==> src/rtl/parking_exit_occupancy.sv <==
// parking_exit_occupancy
//   Exit lane controller for the parking lot plus the shared occupancy register.
//   Follows a car through the exit lane using an inner/outer sensor pair, drives
//   the exit gate, and keeps the count of cars inside. The count goes up on
//   entry pulses from the entry side and down on completed exits. Full is fed
//   back to the entry controller.
//
//   Ports
//     CLK        in   1      system clock, rising edge
//     reset      in   1      asynchronous, active-high
//     EntradaOK  in   1      one-cycle pulse, one car completed entry
//     SSI        in   1      exit inner sensor (lot side), 1 = occupied
//     SSE        in   1      exit outer sensor (street side), 1 = occupied
//     Cancela    out  1      exit gate open
//     Alarme     out  1      wrong-way or lane timeout
//     SaidaOK    out  1      one-cycle pulse, one car completed exit
//     Full       out  1      Ocupacao == CAPACITY
//     Ocupacao   out  CNT_W  cars currently inside
//     Vagas      out  CNT_W  free spaces
//
//   state     | meaning
//   LIVRE     | lane empty, gate closed
//   INTERNO   | car on inner sensor only, gate open
//   AMBOS     | car covering both sensors, gate open
//   EXTERNO   | car on outer sensor only, gate open
//   CONTRAMAO | car entered from street side (wrong way), alarm
//   ABORTADO  | lane timeout, alarm until lane clears

module parking_exit_occupancy #(
    parameter int CAPACITY = 8,
    parameter int CNT_W    = 4,
    parameter int TIMEOUT  = 50,
    parameter int TMR_W    = 8
) (
    input  logic             CLK,
    input  logic             reset,
    input  logic             EntradaOK,
    input  logic             SSI,
    input  logic             SSE,
    output logic             Cancela,
    output logic             Alarme,
    output logic             SaidaOK,
    output logic             Full,
    output logic [CNT_W-1:0] Ocupacao,
    output logic [CNT_W-1:0] Vagas
);

    typedef enum logic [2:0] {
        LIVRE     = 3'd0,
        INTERNO   = 3'd1,
        AMBOS     = 3'd2,
        EXTERNO   = 3'd3,
        CONTRAMAO = 3'd4,
        ABORTADO  = 3'd5
    } state_t;

    localparam logic [CNT_W-1:0] CAP_C   = CNT_W'(CAPACITY);
    localparam logic [TMR_W-1:0] TMR_END = TMR_W'(TIMEOUT - 1);

    state_t           state, state_nxt;
    logic [TMR_W-1:0] timer;
    logic             in_lane;
    logic             exit_evt;
    logic             cancela_nxt, alarme_nxt;
    logic [CNT_W-1:0] ocup_nxt;

    assign in_lane = (state == INTERNO) || (state == AMBOS) || (state == EXTERNO);

    // A completed exit is the EXTERNO -> LIVRE edge; the timeout can never
    // override it because the abort only applies when the lane is not clearing.
    assign exit_evt = (state == EXTERNO) && !SSI && !SSE;

    // State register, registered Moore outputs and exit pulse
    always_ff @(posedge CLK or posedge reset) begin
        if (reset) begin
            state   <= LIVRE;
            Cancela <= 1'b0;
            Alarme  <= 1'b0;
            SaidaOK <= 1'b0;
        end else begin
            state   <= state_nxt;
            Cancela <= cancela_nxt;
            Alarme  <= alarme_nxt;
            SaidaOK <= exit_evt;
        end
    end

    // Next-state logic
    always_comb begin
        state_nxt = LIVRE;
        case (state)
            LIVRE: begin
                if (SSE)      state_nxt = CONTRAMAO;
                else if (SSI) state_nxt = INTERNO;
                else          state_nxt = LIVRE;
            end
            INTERNO: begin
                if (SSI && SSE)       state_nxt = AMBOS;
                else if (SSE)         state_nxt = EXTERNO;
                else if (SSI)         state_nxt = INTERNO;
                else                  state_nxt = LIVRE;
            end
            AMBOS: begin
                if (SSI && SSE)       state_nxt = AMBOS;
                else if (SSE)         state_nxt = EXTERNO;
                else if (SSI)         state_nxt = INTERNO;
                else                  state_nxt = LIVRE;
            end
            EXTERNO: begin
                if (SSI)              state_nxt = AMBOS;
                else if (SSE)         state_nxt = EXTERNO;
                else                  state_nxt = LIVRE;
            end
            CONTRAMAO: begin
                if (!SSI && !SSE)     state_nxt = LIVRE;
                else                  state_nxt = CONTRAMAO;
            end
            ABORTADO: begin
                if (!SSI && !SSE)     state_nxt = LIVRE;
                else                  state_nxt = ABORTADO;
            end
            default:                  state_nxt = LIVRE;
        endcase

        // Lane timeout takes priority over any move that keeps the car in the lane
        if (in_lane && (timer == TMR_END) && (state_nxt != LIVRE))
            state_nxt = ABORTADO;
    end

    // Output decode on the next state so the outputs register alongside it
    always_comb begin
        cancela_nxt = 1'b0;
        alarme_nxt  = 1'b0;
        case (state_nxt)
            INTERNO, AMBOS, EXTERNO: cancela_nxt = 1'b1;
            CONTRAMAO, ABORTADO:     alarme_nxt  = 1'b1;
            default: begin
                cancela_nxt = 1'b0;
                alarme_nxt  = 1'b0;
            end
        endcase
    end

    // Lane timer: counts cycles spent in the lane, not restarted on lane moves
    always_ff @(posedge CLK or posedge reset) begin
        if (reset)        timer <= '0;
        else if (in_lane) timer <= timer + 1'b1;
        else              timer <= '0;
    end

    // Occupancy: simultaneous entry and exit cancel, both directions saturate
    always_comb begin
        ocup_nxt = Ocupacao;
        if (EntradaOK && !exit_evt) begin
            if (Ocupacao != CAP_C) ocup_nxt = Ocupacao + 1'b1;
        end else if (exit_evt && !EntradaOK) begin
            if (Ocupacao != '0)    ocup_nxt = Ocupacao - 1'b1;
        end
    end

    // Full and Vagas come from the same next value so they never lag Ocupacao
    always_ff @(posedge CLK or posedge reset) begin
        if (reset) begin
            Ocupacao <= '0;
            Vagas    <= CAP_C;
            Full     <= 1'b0;
        end else begin
            Ocupacao <= ocup_nxt;
            Vagas    <= CAP_C - ocup_nxt;
            Full     <= (ocup_nxt == CAP_C);
        end
    end

endmodule

==> config.mk <==
export PLATFORM = asap7
export DESIGN_NAME = parking_exit_occupancy
export DESIGN_NICKNAME = d
export VERILOG_FILES = /design/src/rtl/parking_exit_occupancy.sv
export SDC_FILE = /design/constraint.sdc
export NUM_CORES = 1
export LEC_CHECK = 0
export BUFFER_PORTS_ARGS = -buffer_cell BUFx2_ASAP7_75t_R
export CELL_PAD_IN_SITES_DETAIL_PLACEMENT = 0
export CELL_PAD_IN_SITES_GLOBAL_PLACEMENT = 1
export CORE_MARGIN = 1.2
export CORE_UTILIZATION = 24
export CORNER = BC
export DETAILED_ROUTE_END_ITERATION = 10
export HOLD_SLACK_MARGIN = 5.0
export PLACE_DENSITY_LB_ADDON = 0.1
export REMOVE_ABC_BUFFERS = 1
export SYNTH_ARGS = -nofsm -noshare
export SYNTH_HDL_FRONTEND = slang
export SYNTH_SLANG_ARGS = --single-unit
==> constraint.sdc <==
# times in ps, capacitances in fF
create_clock -name CLK -period 190 [get_ports CLK]
set_input_delay 9.5 -clock CLK [delete_from_list [all_inputs] [get_ports CLK]]
set_output_delay 9.5 -clock CLK [all_outputs]
set_load 1 [all_outputs]
* After elaboration in Yosys (flattened, before gate mapping) *
Index checks and enable logic that the tools add are counted.

cells by class
  eq/ne operators = 13
  reductions and logical operators = 20
  multiplexer cells = 17
  add/subtract/negate cells = 4

operators by type and width
  kind                                               number
  two-way mux 4 bit                                  4
  two-way mux 3 bit                                  5
  one-hot mux 3 bit (5 select lines)                 1
  == test 3 x 2 -> 1 bit (second input constant)     4
  == test 3 bit (second input constant)              4
  adder 8 x 1 -> 8 bit (second input constant)       1
  == test 8 x 6 -> 1 bit (second input constant)     1
  logical AND 1 bit                                  8
  two-way mux 8 bit                                  1
  == test 3 x 1 -> 1 bit (second input constant)     2
  two-way mux 2 bit                                  3
  adder 4 x 1 -> 4 bit (second input constant)       1
  == test 4 bit (second input constant)              1
  zero test 1 bit                                    4
  != test 4 bit (second input constant)              1
  nonzero test 4 bit                                 1
  OR reduction 2 bit                                 2
  subtractor 4 x 1 -> 4 bit (second input constant)  1
  subtractor 4 bit (first input constant)            1
  zero test 3 bit                                    1
  two-way mux 1 bit                                  3
  nonzero test 3 bit                                 1
  OR reduction 3 bit                                 1
  logical OR 1 bit                                   2

word-level totals
  output and inout bits = 12
  register bits = 23
  logic and storage cells = 62
  bits of input ports = 5

* Depth between registers and ports, before layout *
Gate-level depths: netlist of run 1.

  depth in word-level cells = 10
  gate-level depth with buffers = 9
  mapped depth without buffers = 7

* Worst setup path after synthesis of run 1 *
Ideal clock, no wire load.

  kind = flip-flop to flip-flop
  start = register state[1]
  end = register Full
  path slack = -18.0 ps
  library setup time = 14.9 ps
  data arrival time = 193.1 ps
  path buffers = 1
  clock period less this slack = 208.0 ps
  stages on the path, launching flop included = 8
  data required time = 175.1 ps
  cell sequence = DFFASRHQNx1 -> INVx1 -> AND4x1 -> BUFx6f -> OR3x2 -> OA211x2 -> OA21x2 -> AND4x2

between the ends
  word-level cells in the longest chain between the ends = 7
  elaborated cells on any way between the ends = 9
  those cells by class = eq/ne (2); mux (2); reduce/logical (5)

RTL lines
  element                                                        line      text
  start: declaration                                             60        state_t state, state_nxt;
  start signal: assignment                                       81        state <= state_nxt;
  == test 3 x 2 -> 1 bit *                                       71        assign exit_evt = (state == EXTERNO) && !SSI && !SSE;
  logical AND 1 bit * (2 in series)                              71
  via exit_evt                                                   63        logic exit_evt;
  logical AND 1 bit / zero test 1 bit (equally long branches)    156, 154
  two-way mux 4 bit / logical AND 1 bit (equally long branches)  156, 154
  two-way mux 4 bit *                                            154       if (EntradaOK && !exit_evt) begin
  == test 4 bit *                                                170       Full <= (ocup_nxt == CAP_C);
  end signal: assignment                                         170
  end: declaration                                               43        output logic Full,

Mark *: on every way through the listed nets, which the timed path passes. The rest lies on a longest branch.

* Worst setup path in the final report of run 1 *
  start = register state[0]
  end = register Full

between the ends
  word-level cells in the longest chain between the ends = 7
  elaborated cells on any way between the ends = 9
  those cells by class = eq/ne (2); mux (2); reduce/logical (5)

RTL lines
  element                                                        line
  == test 3 x 2 -> 1 bit *                                       71
  logical AND 1 bit * (2 in series)                              71
  logical AND 1 bit / zero test 1 bit (equally long branches)    156, 154
  two-way mux 4 bit / logical AND 1 bit (equally long branches)  156, 154
  two-way mux 4 bit *                                            154
  == test 4 bit *                                                170

Every way passes the cells marked *; elsewhere a longest branch is shown, timed or not.

==> reports/metrics.csv, run 1 <==
stage,metric,value,unit
yosys,synth-seq-cells,21,
power_and_ir_drop,vdd_ir_drop_max,0.00333,V
critical_path,reg2reg_from,state[0],
cells_and_area,num_antenna_cells,0,
detailed_routing,dr.pass1.iters,2,
critical_path,cp_data_arrival_time,226,ps
critical_path,reg2reg_slack,-14,ps
critical_path,crit_path_start_kind,flop,
place,gp_routability_congestion,0.529,
timing,finalSetupTns,-34.5,ps
die,start_util,0.249,
critical_path,worstPathCellList,INVx2 -> AND4x2 -> XNOR2x1 -> OA211x2 -> OA21x2 -> AND4x2,
critical_path,startpoint,state[0],
cells_and_area,final_cell_mix,"BUFx2 (24), BUFx3 (24), DFFASRHQNx1 (21), TIEHIx1 (21), INVx1 (15)",
cells_and_area,nets,194,
power_and_ir_drop,pwr_density_cell,24200,nW/µm²
detailed_routing,drt-m2-wl,133,µm
timing,hold_ws,8.86,ps
detailed_routing,wl_m4,15,µm
critical_path,cp_slowest_cell,DFFASRHQNx1,
yosys,avgSynthCellArea,0.141,µm²
timing,fin_crit_sh,1.07,
critical_path,rr_worst_depth,6,
timing,hold_violations,0,
critical_path,r2r-end,Full,
critical_path,worstPathRequired,212,ps
critical_path,crit_type,reg2reg,
cells_and_area,instances_no_fill,250,
place,dp_slack,-30.4,ps
cells_and_area,drive_gt1_frac,0.410,
detailed_routing,ant_nets,0,
critical_path,worstPathMaxFanout,8,
clocking,clk_pin_slew,26,ps
yosys,syn_area,17.8,µm²
grt,gr-total-overflow,0,
detailed_routing,drc,0,
critical_path,crit_path_end_kind,flop,
die,rows,31,
yosys,ys_types,31,
power_and_ir_drop,p_total,0.575,mW
die,core_area,71.4,µm²
timing,final-setup-viol-count,4,
detailed_routing,wl_m3,179,µm
detailed_routing,first_iter_violations,32,
timing,worst_slew_pin_slew,65.9,ps
critical_path,slowest_delay,50,ps
cells_and_area,area_growth,33.7,%
power_and_ir_drop,leakage,12.3,nW
detailed_routing,wl_per_cell,1.36,µm
clocking,clock_sinks,21,
critical_path,cpMostUsedCell,AND4x2,
yosys,ys.warnings.count,1,
status,outcome,"complete, but fails checks",
grt,grt.total_usage,0.0358,
yosys,ys_seq_area_frac,0.448,
hold_path,hold_path.class,in2async,
die,ios,17,
timing,fin_crit,204,ps
timing,fmax,4910,MHz
status,violations,negative setup slack,
timing,slew_headroom,0.794,
cells_and_area,fin_area,23.8,µm²
cells_and_area,final_util,0.333,
place,dpl-instance-area,22.8,µm²
place,dp_cells,238,
detailed_routing,post_drt_via_cell_ratio,5.18,
grt,grt_pass1_vias,1268,
detailed_routing,vias,1294,
timing,fin_ws,-13.8,ps
die,die_w,11.0,µm
yosys,postSynth.asyncResetShare,1.00,
timing,maxSlewViolCount,0,
yosys,syn-instance-count,126,
detailed_routing,routed_wl,341,µm
clocking,clk_latency,34,ps
grt,grt_pass1_wl,568,µm
die,dieArea,121,µm²
yosys,synth-main-ff-cell,DFFASRHQNx1,
timing,fin_skew,2.61,ps
clocking,numCtsBuffers,3,
place,port_buffers,16,
place,dp_hpwl,272,µm
die,chipHeight,11.0,µm
clocking,clock_path_buffers,2,
clocking,cts_root_buf,BUFx2,
timing,rsz0062_at_grt,true,
grt,grt_max_degree,13,
job,cap_violations,0,
clocking,cts_tree,done,
clocking,htreeDepth,1,
cell type report:
type | count | area (µm²)
clock buffers | 4 | 0.292
inverters | 19 | 0.889
tie cells | 21 | 0.919
repair buffers | 44 | 3.56
multi-input cells | 79 | 8.34
flip-flops and latches | 21 | 7.96
fillers | 379 | 47.6
well taps | 62 | 1.81
cells in the mapped netlist, drive strengths merged, types with 3 or more instances:
cell type	instances	share of area
AO21	5	0.025
OA211	3	0.020
NAND2	8	0.039
NOR2	6	0.036
INV	19	0.048
XNOR2	3	0.030
OAI21	3	0.020
OR3	9	0.045
OR2	5	0.026
AND3	8	0.039
DFFASRHQN	21	0.45
AND4	7	0.041
OA21	3	0.017
BUF	6	0.033
AND2	6	0.030
sequential cells by signal, summed over array words and instances (netlist names):
name,flops
timer,8
Vagas,4
state,2
Alarme,1
Cancela,1
Ocupacao,3
SaidaOK,1
Full,1
power breakdown:
group / internal (mW) / switching (mW)
Sequential: 0.166 / 0.0246
Clock: 0.0282 / 0.0497
Combinational: 0.158 / 0.149
critical path: cells and delay by family, from the launching register on:
| kind | cells | cell delay (ps) |
|---|---|---|
| compound gates | 2 | 44 |
| xor+xnor | 1 | 19 |
| buf+inv | 1 | 12 |
| flops | 1 | 50 |
| simple gates | 2 | 64 |
worst max-delay path by stage:
stage,end,slack (ps),cells after the start
3_3_place_gp,Full,-28,6
3_5_place_dp,Full,-30,6
2_1_floorplan,Full,-28,6
5_1_grt,Full,-20,6
4_1_cts,Full,-15,6
6_report,Full,-14,6
what timing repair did:
item | in CTS | in global routing
setup endpoints to repair | 8 | 7
setup buffers | 2 | 2
pin swaps | 4 | 6
hold buffers | 4 | 0
gates resized for setup | 2 | 1
hold endpoints to repair | 11 | 0
layer usage:
metal,track usage,vias up,part of all wire
M1,-,520,-
M2,0.0748,734,0.39
M3,0.0724,29,0.52
M4,0.00953,11,0.044
M5,0.0174,0,0.038
M6,0,0,0
M7,0,-,0
cells by family (layout without fill, tap and decap cells):
family	Yosys count	after routing	share of synthesized area
buffers and inverters	25	67	0.0812
xor gates and xnor gates	5	5	0.0476
and+or+nand+nor	54	54	0.294
DFF	21	21	0.448
AOI/OAI and AO/OA	20	20	0.127
other	1	21	0.00246
(Power assumes the default switching activity.)
==> inputs of run 2 (changes only) <==
ABC_AREA = 1   (was default)
==> reports/metrics.csv, run 2 <==
stage,metric,value,unit,change
cells_and_area,area_growth,37.6,%,was 33.7%
timing,fin_crit_sh,1.06,,was 1.07
grt,grt.total_usage,0.0362,,was 0.0358
job,cap_violations,0,,unchanged
timing,fin_skew,3.19,ps,was 2.61 ps
clocking,cts_tree,done,,unchanged
place,port_buffers,16,,unchanged
hold_path,hold_path.class,in2async,,unchanged
critical_path,worstPathMaxFanout,5,,was 8
place,dp_slack,-8.11,ps,was -30.4 ps
power_and_ir_drop,leakage,14.2,nW,was 12.3 nW
clocking,clk_latency,35,ps,was 34 ps
grt,grt_pass1_vias,1329,,was 1268
cells_and_area,fillerInstances,397,,was 379
detailed_routing,vias,1408,,was 1294
place,gp_routability_congestion,0.521,,was 0.529
yosys,synth_top_area_frac,0.394,,was 0.448
critical_path,cp_data_arrival_time,224,ps,was 226 ps
timing,hold_ws,8.98,ps,was 8.86 ps
yosys,synth_area_leaders,"DFFASRHQNx1 (39%), NOR2x1 (6.1%), NAND2x1 (5.6%)",,"was DFFASRHQNx1 (45%), INVx1 (4.2%), AND3x1 (3.9%)"
die,chipHeight,11.6,µm,was 11.0 µm
critical_path,worstPathRequired,213,ps,was 212 ps
timing,maxSlewViolCount,0,,unchanged
clocking,clk_pin_slew,28,ps,was 26 ps
cells_and_area,top_regs,"timer (8), Vagas (4), Ocupacao (3)",,unchanged
die,rows,33,,was 31
timing,fin_crit,201,ps,was 204 ps
power_and_ir_drop,pwr_density_cell,31100,nW/µm²,was 24200 nW/µm²
detailed_routing,wl_per_cell,1.32,µm,was 1.36 µm
yosys,synth-seq-cells,21,,unchanged
critical_path,crit_path_start_kind,flop,,unchanged
yosys,ys_types,28,,was 31
cells_and_area,seqCellArea,7.96,µm²,unchanged
critical_path,crit_type,reg2reg,,unchanged
yosys,syn_area,20.2,µm²,was 17.8 µm²
clocking,htreeDepth,1,,unchanged
power_and_ir_drop,vdd_ir_drop_max,0.00426,V,was 0.00333 V
clocking,clock_path_buffers,2,,unchanged
cells_and_area,multiInputGateArea,10.7,µm²,was 8.34 µm²
timing,hold_violations,0,,unchanged
critical_path,rr_worst_depth,11,,was 6
detailed_routing,dr.pass1.iters,3,,was 2
die,dieArea,134,µm²,was 121 µm²
place,dp_hpwl,306,µm,was 272 µm
status,violations,negative setup slack,,unchanged
detailed_routing,first_iter_violations,21,,was 32
yosys,synth-main-ff-cell,DFFASRHQNx1,,unchanged
clocking,clock_sinks,21,,unchanged
critical_path,crit_path_end_kind,flop,,unchanged
timing,slew_headroom,0.630,,was 0.794
cells_and_area,layout_commonest_cell,INVx1,,
grt,grt_max_degree,19,,was 13
grt,gr-total-overflow,0,,unchanged
clocking,numCtsBuffers,3,,unchanged
cells_and_area,instances_no_fill,284,,was 250
timing,worst_slew_pin_slew,118,ps,was 65.9 ps
die,start_util,0.249,,about the same
yosys,synth_most_common_cell,INVx1,,was DFFASRHQNx1
detailed_routing,drc,0,,unchanged
timing,final-setup-viol-count,4,,unchanged
die,ios,17,,unchanged
die,core_area,81.3,µm²,was 71.4 µm²
yosys,synth.top_cells.by_count,"INVx1 (25), DFFASRHQNx1 (21), NOR2x1 (14), NAND2x1 (13), OAI21x1 (9)",,"was DFFASRHQNx1 (21), INVx1 (17), AND3x1 (8), NAND2x1 (8), OR3x1 (8)"
die,die_w,11.6,µm,was 11.0 µm
cells_and_area,largest_reg_flops,8,,unchanged
status,outcome,"complete, but fails checks",,unchanged
yosys,ys.warnings.count,1,,unchanged
yosys,avgSynthCellArea,0.137,µm²,was 0.141 µm²
detailed_routing,ant_nets,0,,unchanged
timing,fmax,4970,MHz,was 4910 MHz
yosys,synth.largest_area_cell,DFFASRHQNx1,,unchanged
timing,fin_ws,-11.1,ps,was -13.8 ps
cells_and_area,regMostFlops,timer,,unchanged
detailed_routing,post_drt_via_cell_ratio,4.96,,was 5.18
yosys,ys_seq_area_frac,0.394,,was 0.448
cells_and_area,final_cell_mix,"INVx1 (25), BUFx3 (24), BUFx2 (23)",,"was BUFx2 (24), BUFx3 (24), DFFASRHQNx1 (21), TIEHIx1 (21), INVx1 (15)"
grt,grt_pass1_wl,632,µm,was 568 µm
cells_and_area,nets,224,,was 194
detailed_routing,routed_wl,376,µm,was 341 µm
timing,rsz0062_at_grt,true,,unchanged
cells_and_area,drive_gt1_frac,0.427,,was 0.410
yosys,syn-instance-count,148,,was 126
place,dp_cells,270,,was 238
cells_and_area,num_antenna_cells,0,,unchanged
yosys,postSynth.asyncResetShare,1.00,,unchanged
clocking,cts_root_buf,BUFx2,,unchanged
run 2: what timing repair did:
action / 4_1_cts / 5_1_grt
endpoints found under the hold margin: 17 / 1
resized for setup: 0 / 5
hold buffers: 2 / 1
setup endpoints to repair: 5 / 5
setup buffers: 1 / 6
pin swaps: 7 / 10
run 2: per-layer routing:
layer	wire length, µm	track usage	up-vias
M3	176	0.0677	52
M6	0	0	0
M2	167	0.0862	776
M5	11	0.0122	0
M1	-	-	572
M4	21	0.0112	8
M7	0	0	-
run 2: cells by family (layout without fill, tap and decap cells):
family,after synthesis,in the layout,synth area share
buffers and inverters,34,84,0.0916
other,1,21,0.00216
AO/OA/AOI/OAI,27,27,0.145
flip-flops,21,21,0.394
AND/OR/NAND/NOR,61,61,0.335
XOR/XNOR,4,4,0.0324
run 2: final timing paths:
check	startpoint	end	slack, ps
max in group asynchronous	reset	Ocupacao[1]	122
hold / removal	reset	timer[2]	9
min in group CLK	SSI	SaidaOK	13
setup reg to reg	state[1]	Vagas[3]	-11
hold reg to reg	timer[6]	timer[6]	49
setup / recovery	state[1]	Vagas[3]	-11
run 2: metrics by stage:
| step | power [mW] | area [µm²] | setup TNS, ps | utilization |
|---|---|---|---|---|
| final | 0.866 | 27.8 | -23.8 | 0.342 |
| after global routing | 0.909 | 27.8 | -51.5 | 0.342 |
| after CTS | 0.856 | 26.7 | -24.8 | 0.328 |
| after detailed placement | 0.764 | 26.1 | -9.81 | 0.321 |
| after global placement | 0.763 | 26.1 | -5.75 | 0.321 |
| after floorplan | 0.590 | 20.7 | -18.4 | - |
run 2: power breakdown:
part           total, mW  internal [mW]  switching (mW)
registers          0.228          0.195          0.0332
logic              0.556          0.276           0.280
clock network     0.0818         0.0283          0.0535
run 2: cell type report:
type	instances	share of cell area
clock buffers	4	0.0105
inverters	30	0.0529
multi-input cells	92	0.386
flip-flops and latches	21	0.286
well taps	66	0.0692
tie cells	21	0.0330
repair buffers	50	0.162
run 2: worst max-delay path, stage by stage, from the launching register on:
cell and delay (ps):
DFFASRHQNx1 46, BUFx6f 18, NOR2x2 10, NAND2x2 12
NOR3x2 17, BUFx6f 16, NAND2x2 7, NAND2x2 10
NOR2x2 12, NAND2x2 15, NOR3x2 13, NOR2x2 7
==> inputs of run 3 (changes only) <==
BUFFER_PORTS_ARGS = default   (was -buffer_cell BUFx2_ASAP7_75t_R)
CTS_BUF_LIST = BUFx4_ASAP7_75t_R BUFx8_ASAP7_75t_R   (was default)
DONT_BUFFER_PORTS = 1   (was default)
==> reports/metrics.csv, run 3 (synthesis gave the netlist of run 2 again) <==
stage,metric,value,unit,change
cells_and_area,nets,215,,was 224
clocking,cts_hold_buf,14,,was 2
grt,grt_pass1_wl,639,µm,was 632 µm
power_and_ir_drop,pwr_density_cell,31600,nW/µm²,was 31100 nW/µm²
detailed_routing,wl_per_cell,1.35,µm,was 1.32 µm
grt,grt_max_degree,13,,was 19
timing,fin_crit_sh,1.04,,was 1.06
cells_and_area,largest_reg_flops,8,,unchanged
hold_path,hold_depth,3,,
die,start_util,0.249,,unchanged
critical_path,reg2reg_slack,-7,ps,was -11 ps
clocking,htreeDepth,1,,unchanged
critical_path,rr_worst_depth,9,,was 11
power_and_ir_drop,vdd_ir_drop_max,0.00423,V,was 0.00426 V
hold_path,whs_endpoint,Ocupacao[2],,
cells_and_area,top_regs,"timer (8), Vagas (4), Ocupacao (3)",,unchanged
timing,slew_headroom,0.861,,was 0.630
timing,maxSlewViolCount,0,,unchanged
hold_path,hold_path.class,in2reg,,was in2async
cells_and_area,regMostFlops,timer,,unchanged
critical_path,crit_type,reg2reg,,unchanged
critical_path,worstPathMaxFanout,7,,was 5
cells_and_area,final_cell_mix,"BUFx3 (26), INVx1 (25), DFFASRHQNx1 (21), TIEHIx1 (21)",,"was INVx1 (25), BUFx3 (24), BUFx2 (23)"
cells_and_area,drive_gt1_frac,0.383,,was 0.427
hold_path,hp-start,EntradaOK,,
critical_path,crit_path_end_kind,flop,,unchanged
timing,finalSetupTns,-15.6,ps,was -23.8 ps
detailed_routing,post_drt_via_cell_ratio,4.90,,was 4.96
critical_path,reg2reg_from,Alarme,,was state[1]
die,ios,17,,unchanged
place,dp_hpwl,296,µm,was 306 µm
detailed_routing,dr.pass1.iters,2,,was 3
die,die_w,11.6,µm,unchanged
place,dpl-instance-area,25.0,µm²,was 26.1 µm²
cells_and_area,area_growth,31.0,%,was 37.6%
clocking,numCtsBuffers,3,,unchanged
status,outcome,"complete, but fails checks",,unchanged
grt,grt.total_usage,0.0367,,was 0.0362
detailed_routing,routed_wl,372,µm,was 376 µm
clocking,clk_latency,39,ps,was 35 ps
critical_path,crit_path_start_kind,flop,,unchanged
detailed_routing,first_iter_violations,35,,was 21
die,chipHeight,11.6,µm,unchanged
detailed_routing,ant_nets,0,,unchanged
timing,fin_ws,-7.42,ps,was -11.1 ps
clocking,cts_resized,0,,unchanged
die,core_area,81.3,µm²,unchanged
cells_and_area,num_antenna_cells,0,,unchanged
clocking,clk_pin_slew,18,ps,was 28 ps
clocking,cts_root_buf,BUFx4,,was BUFx2
critical_path,cp_data_arrival_time,224,ps,about the same
place,gp_routability_congestion,0.509,,was 0.521
status,violations,"negative hold slack, negative setup slack",,was negative setup slack
clocking,cts_tree,done,,unchanged
timing,hold_violations,1,,was 0
timing,rsz0062_at_grt,true,,unchanged
cells_and_area,fin_area,26.5,µm²,was 27.8 µm²
critical_path,r2r-end,Vagas[3],,unchanged
cells_and_area,layout_commonest_cell,BUFx3,,was INVx1
detailed_routing,drc,0,,unchanged
place,port_buffers,0,,was 16
timing,worst_slew_pin_slew,44.5,ps,was 118 ps
clocking,clock_sinks,21,,unchanged
timing,fin_crit,197,ps,was 201 ps
detailed_routing,vias,1348,,was 1408
critical_path,worstPathRequired,217,ps,was 213 ps
timing,final-setup-viol-count,5,,was 4
timing,fin_skew,2.02,ps,was 3.19 ps
timing,fmax,5070,MHz,was 4970 MHz
grt,gr-total-overflow,0,,unchanged
job,cap_violations,0,,unchanged
grt,grt_pass1_vias,1297,,was 1329
die,dieArea,134,µm²,unchanged
die,rows,33,,unchanged
power_and_ir_drop,leakage,12.8,nW,was 14.2 nW
timing,hold_ws,-4.90,ps,was 8.98 ps
clocking,clock_path_buffers,2,,unchanged
## run 3: changes by cell type in the layout (fill, tap and decap cells not counted), sizes merged
cell,before,now
BUF,54,45
## run 3: worst max path at each step
stage / from / cells after the start / endpoint
5_1_grt: state[0] / 9 / Vagas[3]
3_5_place_dp: state[1] / 9 / Vagas[3]
3_3_place_gp: state[1] / 9 / Vagas[3]
4_1_cts: state[0] / 9 / Vagas[3]
2_1_floorplan: Alarme / 9 / Vagas[3]
6_report: Alarme / 9 / Vagas[3]
## run 3: report_power, final
part / switching, mW / leakage [nW] / total [mW] / internal (mW)
sequential: 0.0427 / 2.26 / 0.238 / 0.196
combinational: 0.251 / 10.2 / 0.493 / 0.242
clock: 0.0542 / 0.304 / 0.105 / 0.0505
total: 0.348 / 12.8 / 0.836 / 0.489
## run 3: final cells by class
| class | instances | area, µm² |
|---|---|---|
| inverter | 30 | 1.47 |
| multi-input combinational | 92 | 10.4 |
| tap | 66 | 1.92 |
| sequential | 21 | 7.96 |
| tie | 21 | 0.919 |
| timing repair buffer | 41 | 3.44 |
| fill | 404 | 54.8 |
| clock buffer | 4 | 0.408 |
## run 3: routing by layer
layer  vias to the layer above  routed length (µm)  part of all wire  GRT usage
M1                         555                   -                 -          -
M2                         743                 169              0.45     0.0864
M3                          42                 170              0.46     0.0695
M4                           8                  23             0.062     0.0115
M5                           0                   9             0.024     0.0119
M6                           0                   0                 0          0
M7                           -                   0                 0          0
## run 3: worst max-delay path: stages (launching register included)
cell	delay, ps
DFFASRHQNx1	57
BUFx6f	21
NAND2x2	13
NOR3x2	21
BUFx3	20
NOR2x1	9
OAI21x1	10
NOR2x1	12
AOI21x1	11
NOR2x2	8
## run 3: metrics by stage
stage	worst slack, ps	std cells	power, mW	utilization
2_1_floorplan	-9.92	164	0.590	-
3_3_place_gp	-4.92	256	0.724	0.307
3_5_place_dp	-6.34	256	0.722	0.307
4_1_cts	-7.92	274	0.846	0.325
5_1_grt	-17.9	275	0.877	0.326
6_report	-7.42	275	0.836	0.326
## run 3: what timing repair did
item,4_1_cts,5_1_grt
endpoints found under the setup margin,5,5
hold endpoints to repair,29,2
setup buffers,0,1
pin swaps,6,6
